--- src/rtl/tick_timer.sv ---
// tick_timer: counts synchronised rising edges of tick_in (free-run / auto-reload / one-shot) and flags overflow.
// Latency: SYNC_STAGES+1 clk_in edges from first high sample of tick_in to count update; no backpressure (levels and strobes only).
module tick_timer #(
    parameter int WIDTH       = 16,
    parameter int SYNC_STAGES = 2
) (
    input  logic             clk_in,
    input  logic             rst,
    input  logic             tick_in,
    input  logic             en,
    input  logic [1:0]       mode,
    input  logic [WIDTH-1:0] reload_val,
    input  logic             load,
    input  logic [WIDTH-1:0] load_val,
    input  logic             ovf_clr,
    output logic [WIDTH-1:0] cnt_out,
    output logic             ovf_flag,
    output logic             irq,
    output logic             running
);

    typedef enum logic [1:0] {
        IDLE = 2'd0,
        RUN  = 2'd1,
        DONE = 2'd2
    } state_t;

    localparam logic [WIDTH-1:0] CNT_MAX = '1;

    state_t                 state;
    state_t                 state_nxt;
    logic [SYNC_STAGES-1:0] sync_q;
    logic                   tick_hist;
    logic                   tick_pulse;
    logic [WIDTH-1:0]       cnt_nxt;
    logic                   ovf_nxt;
    logic                   wrap;

    // tick_in is a data input from another clock domain, never a clock
    always_ff @(posedge clk_in) begin
        if (rst) begin
            sync_q    <= '0;
            tick_hist <= 1'b0;
        end else begin
            sync_q    <= {sync_q[SYNC_STAGES-2:0], tick_in};
            tick_hist <= sync_q[SYNC_STAGES-1];
        end
    end

    assign tick_pulse = sync_q[SYNC_STAGES-1] & ~tick_hist;

    always_comb begin
        state_nxt = state;
        cnt_nxt   = cnt_out;
        ovf_nxt   = ovf_flag;
        wrap      = 1'b0;

        // load wins over a coincident tick, which is simply dropped
        if (load) begin
            cnt_nxt = load_val;
        end else if (state == RUN && en && tick_pulse && mode != 2'b11) begin
            if (cnt_out != CNT_MAX) begin
                cnt_nxt = cnt_out + 1'b1;
            end else begin
                wrap    = 1'b1;
                cnt_nxt = (mode == 2'b00) ? '0 : reload_val;
            end
        end

        if (wrap) begin
            ovf_nxt = 1'b1;
        end else if (ovf_clr) begin
            ovf_nxt = 1'b0;
        end

        case (state)
            IDLE: if (en) state_nxt = RUN;
            RUN: begin
                if (!en) begin
                    state_nxt = IDLE;
                end else if (wrap && mode == 2'b10) begin
                    state_nxt = DONE;
                end
            end
            DONE: if (!en) state_nxt = IDLE;
            default: state_nxt = IDLE;
        endcase
    end

    always_ff @(posedge clk_in) begin
        if (rst) begin
            state    <= IDLE;
            cnt_out  <= '0;
            ovf_flag <= 1'b0;
            irq      <= 1'b0;
            running  <= 1'b0;
        end else begin
            state    <= state_nxt;
            cnt_out  <= cnt_nxt;
            ovf_flag <= ovf_nxt;
            irq      <= wrap;
            running  <= (state_nxt == RUN);
        end
    end

endmodule

--- config.mk ---
export PLATFORM = ihp-sg13g2
export DESIGN_NAME = tick_timer
export DESIGN_NICKNAME = d
export VERILOG_FILES = /design/src/rtl/tick_timer.sv
export SDC_FILE = /design/constraint.sdc
export NUM_CORES = 1
export LEC_CHECK = 0
export BUFFER_PORTS_ARGS = -buffer_cell sg13g2_buf_2
export CORE_UTILIZATION = 50
export CTS_CLUSTER_DIAMETER = 150
export DETAILED_ROUTE_END_ITERATION = 6
export MAX_ROUTING_LAYER = Metal4
export PLACE_DENSITY = 0.8
export SETUP_SLACK_MARGIN = 0.15
export SLEW_MARGIN = 30
export SYNTH_ARGS = -nofsm -noshare
export SYNTH_HDL_FRONTEND = slang
export SYNTH_SLANG_ARGS = --single-unit
--- constraint.sdc ---
create_clock -name clk_in -period 2.4 [get_ports clk_in]
set_input_delay 0.24 -clock clk_in [delete_from_list [all_inputs] [get_ports clk_in]]
set_output_delay 0.24 -clock clk_in [all_outputs]
set_load 0.05 [all_outputs]
# Yosys cells after proc, flatten, opt, wreduce, memory -nomap -nowiden
# Index checks and enable logic that the tools add are counted.
# Widths: inputs -> output; s select.
[word_totals] in_bits=40 word_cells=38 ff_bits=24
[classes] addsub=1 muxes=14 reduce_logical=8 eq_ne=6 bitwise_logic=2
[op_table] operator="$mux 16" count=4
[op_table] operator="$add 16x1->16 const B" count=1
[op_table] operator="$ne 16x16->1 const B" count=1
[op_table] operator="$mux 2" count=4
[op_table] operator="$pmux 2 s3" count=1
[op_table] operator="$mux 1" count=5
[op_table] operator="$eq 2x1->1 const B" count=2
[op_table] operator="$eq 2x2->1 const B" count=2
[op_table] operator="$logic_and 1x1->1" count=4
[op_table] operator="$logic_not 2->1" count=2
[op_table] operator="$reduce_bool 2->1" count=2
[op_table] operator="$ne 2x2->1 const B" count=1
[op_table] operator="$and 1x1->1" count=1
[op_table] operator="$not 1->1" count=1

# Longest topological paths before layout
[depth] ltp_word=11 depth_mapped=6 ltp_nobuf=5

# Worst setup path before layout
# Ideal clock, no wire load.
[synth_timing] kind="reg2reg" from="register cnt_out[1]" to="register cnt_out[13]" t_arrival_ns=1.339 path_buffers=1 path_stages_with_launch=7 required_time_ns=2.262 setup_time_ns=0.138 setup_slack_ns=0.923 cell_sequence="dfrbpq_1 -> nand4_1 -> or4_1 -> nor3_2 -> buf_8 -> a21oi_2 -> a221oi_1"
[synth_between] elab_chain_cells=4
[synth_rtl] item="from (decl)" line_no="16" text="output logic [WIDTH-1:0] cnt_out,"
[synth_rtl] item="from (signal assigned)" line_no="99" text="cnt_out <= cnt_nxt;"
[synth_rtl] item="$add 16x1->16 or $ne 16x16->1 (tied branches)" line_no="63, 62"
[synth_rtl] item="$mux 16 (*)" line_no="62" text="if (cnt_out != CNT_MAX) begin"
[synth_rtl] item="$mux 16 (*)" line_no="61" text="end else if (state == RUN && en && tick_pulse && mode != 2'b11) begin"
[synth_rtl] item="$mux 16 (*)" line_no="59" text="if (load) begin"
# Every way passes the cells marked *; elsewhere a longest branch is shown, timed or not. The select of a mux whose other input is x is not followed.
# A chain may end at the register's enable or synchronous reset.

# Worst setup path after layout
[layout_timing] from="register cnt_out[1]" to="register cnt_out[3]"
# The elaborated chain is that of the path after synthesis.

==> metrics <==
status=completed; Final Max Slew Viols=0; PwrDens=between 200 and 250 nW/µm²; post-synth cell types=32; clock transition at the registers of the reported paths=approximately 40 ps; fmax=about 570 MHz; Die Ht=108 µm; hold_buf cts=0; I/O Buffers=slightly below 60; worst-skew pair later-pin latency=190 ps; first-pass GRT wire length=8790 µm; share of cells above drive strength 1=0.273; largest net degree at the start of global routing=9; Metal3 WL=2530 µm; maxcap violations=0; clk_skew=roughly 3.0 ps; R2R Path Start=cnt_out[1]; RSZ-0062 raised after global routing=false; Nets=301; Fill cells=247; post_cts resized=0; WL final=5710 µm; Layout area overhead=28.0%; CTS tree=done; reg-to-reg endpoint=cnt_out[3]; grt total ovfl=0; Logic pwr share=0.146; r2r worst-path depth=6; Worst Hold Depth=2; FF/Latch Area=1130 µm²; critical path fanouts, max=8; antenna violations before repair=0; area of the multi-input gates=~1300 µm²; cell row count=18; Via density=about 5.5; Crit path arrival time=1800 ps; die area=around 12000 µm²; # Taps=0; root buffer cell=buf_4; cell area after layout=roughly 3400 µm²; wire per inst=approximately 22 µm; Hold Path Origin=tick_in; CTS buffer count=5; Final setup violation count=0; vias=around 1400; H-tree levels=2; measured slew at the worst slew-check pin=around 460 ps; Worst setup EP type=register; CP Class=register to register; Placer Congestion=between 0.6 and 0.7; DP Wirelength=roughly 4700 µm; WHS Endpoint=sync_q[0]; placed instance area=between 3000 and 4000 µm²; Internal Power=667 µW; antenna-violating nets left=0; synthesis warning total=1; DR DRC count=0; CTS max path bufs=2; most common cell in the netlist=dfrbpq_1; wire length on Metal4=around 110 µm; crit-path max cell delay=roughly 300 ps; Critical Path Source Type=register; setup TNS=0 ps; critical-path cell list=nand4_1 > or4_1 > nor3_2 > buf_1 > a221oi_1 > nor4_1; IO Count=approximately 60; Slew headroom=0.818; Reg power frac=0.664; CP max stage cell=nor3_2; Metal2 Wirelength=between 3000 and 4000 µm; clock power share=0.190; Synth top area share=0.426; Yosys top cell by area=dfrbpq_1; antenna diode count=0; Static Leak=about 110 nW; Post-CTS Repair Setup Buffers=0; final hold violation count=0; Initial Util=0.540; VDD IR max=around 1.7 mV; Core Area=around 5000 µm²; Seq/Total Area, Yosys=0.426; Main synth FF type=dfrbpq_1; path type of the worst min-delay path=input pin to register; Final Cycle Share=0.728; pins over their fanout limit=0; vias in the first global route=roughly 1500; Synth top cells by count=dfrbpq_1 (23), inv_1 (14), nor3_1 (13); setup slack, reg-to-reg=approximately 650 ps; required time of the critical path=2450 ps; chip width=around 110 µm; min cycle time layout=approximately 1700 ps; Mean Syn Cell Area=about 15 µm²; Total GRT Usage=0.0959; DR pass1 iterations=4; DR iter-0 viols=roughly 130; Synth Register Bits=23; Mapped Area=~2600 µm²; net switching power=about 170 µW; sw frac=0.201; ranking of synthesized cells by area=dfrbpq_1 (43%), a221oi_1 (6.6%), nor3_1 (4.5%), nand4_1 (3.7%), nor2b_1 (3.4%); CTS Sinks=23; Mapped Cells=~170
==> worst max-delay path by stage <==
| stage | startpoint | to | slack [ps] | depth (start not counted) |
|---|---|---|---|---|
| after global placement | cnt_out[0] | cnt_out[3] | 690 | 6 |
| final | cnt_out[1] | cnt_out[3] | 650 | 6 |
| after CTS | cnt_out[1] | cnt_out[3] | 640 | 6 |
| after floorplan | cnt_out[1] | cnt_out[13] | 920 | 6 |
| after detailed placement | cnt_out[1] | cnt_out[3] | 660 | 6 |
| after global routing | cnt_out[1] | cnt_out[3] | 420 | 6 |
==> cell usage in the layout, fill, tap and decap left out, types with 5 or more instances in the layout <==
master | Yosys | routed
nor4_1 | 6 | 6
nand2b_1 | 7 | 7
nand3_1 | 5 | 5
buf_1 | 7 | 9
inv_1 | 14 | 15
nor2_1 | 10 | 10
nor3_1 | 13 | 13
nor2b_1 | 10 | 10
a21oi_2 | 5 | 5
o21ai_1 | 6 | 6
dfrbpq_1 | 23 | 23
tiehi | 1 | 23
a221oi_1 | 12 | 12
buf_2 | 1 | 59
a21oi_1 | 6 | 6
nand4_1 | 9 | 9
nand2_1 | 9 | 9
buf_4 | 1 | 5
==> layer usage <==
metal,share of wire,GRT usage
Metal2,0.54,0.180
Metal3,0.44,0.105
Metal4,0.019,0
Metal5,0,-
==> final cells by class <==
class                   count  share of cell area
multi-input cells         126               0.395
clock buffers               5              0.0214
repair buffers             68               0.177
inverters                  14              0.0225
tie cells                  23              0.0493
clock inverters             1             0.00161
flip-flops and latches     23               0.333
==> cell families after synthesis <==
family	share of synthesized area
DFF	0.426
other	0.00275
and+or+nand+nor	0.329
buffers and inverters	0.0659
AOI/OAI and AO/OA	0.148
xor gates and xnor gates	0.0275
==> power groups by stage <==
stage | Clock, mW | Sequential, mW | Combinational, mW
floorplan | 0 | 0.588 | 0.0456
global placement | 0 | 0.560 | 0.121
detailed placement | 0 | 0.561 | 0.121
CTS | 0.162 | 0.555 | 0.122
global route | 0.176 | 0.557 | 0.132
finish | 0.159 | 0.555 | 0.122
==> state kept, by name, indices dropped and copies added, names as in the netlist <==
signal,flops
cnt_out,16
sync_q,2
tick_hist,1
running,1
ovf_flag,1
irq,1
state,1
==> metrics by stage <==
| stage | worst slack [ps] | util | power (mW) | hold WS (ps) | std cells |
|---|---|---|---|---|---|
| after detailed placement | 661 | 0.675 | 0.682 | 256 | 254 |
| final | 652 | 0.691 | 0.836 | 197 | 260 |
| after global placement | 694 | 0.675 | 0.681 | 248 | 254 |
| after CTS | 637 | 0.691 | 0.839 | 192 | 260 |
| after floorplan | 923 | - | 0.634 | 246 | 196 |
| after global routing | 422 | 0.691 | 0.865 | 186 | 260 |
==> worst max-delay path: cells and delay by family, from the launching register on <==
family          cells  cell delay (ps)
simple gates        4              980
flops               1              250
buf+inv             1              250
compound gates      1              130
Note: power is estimated with default switching activity, not from simulation.
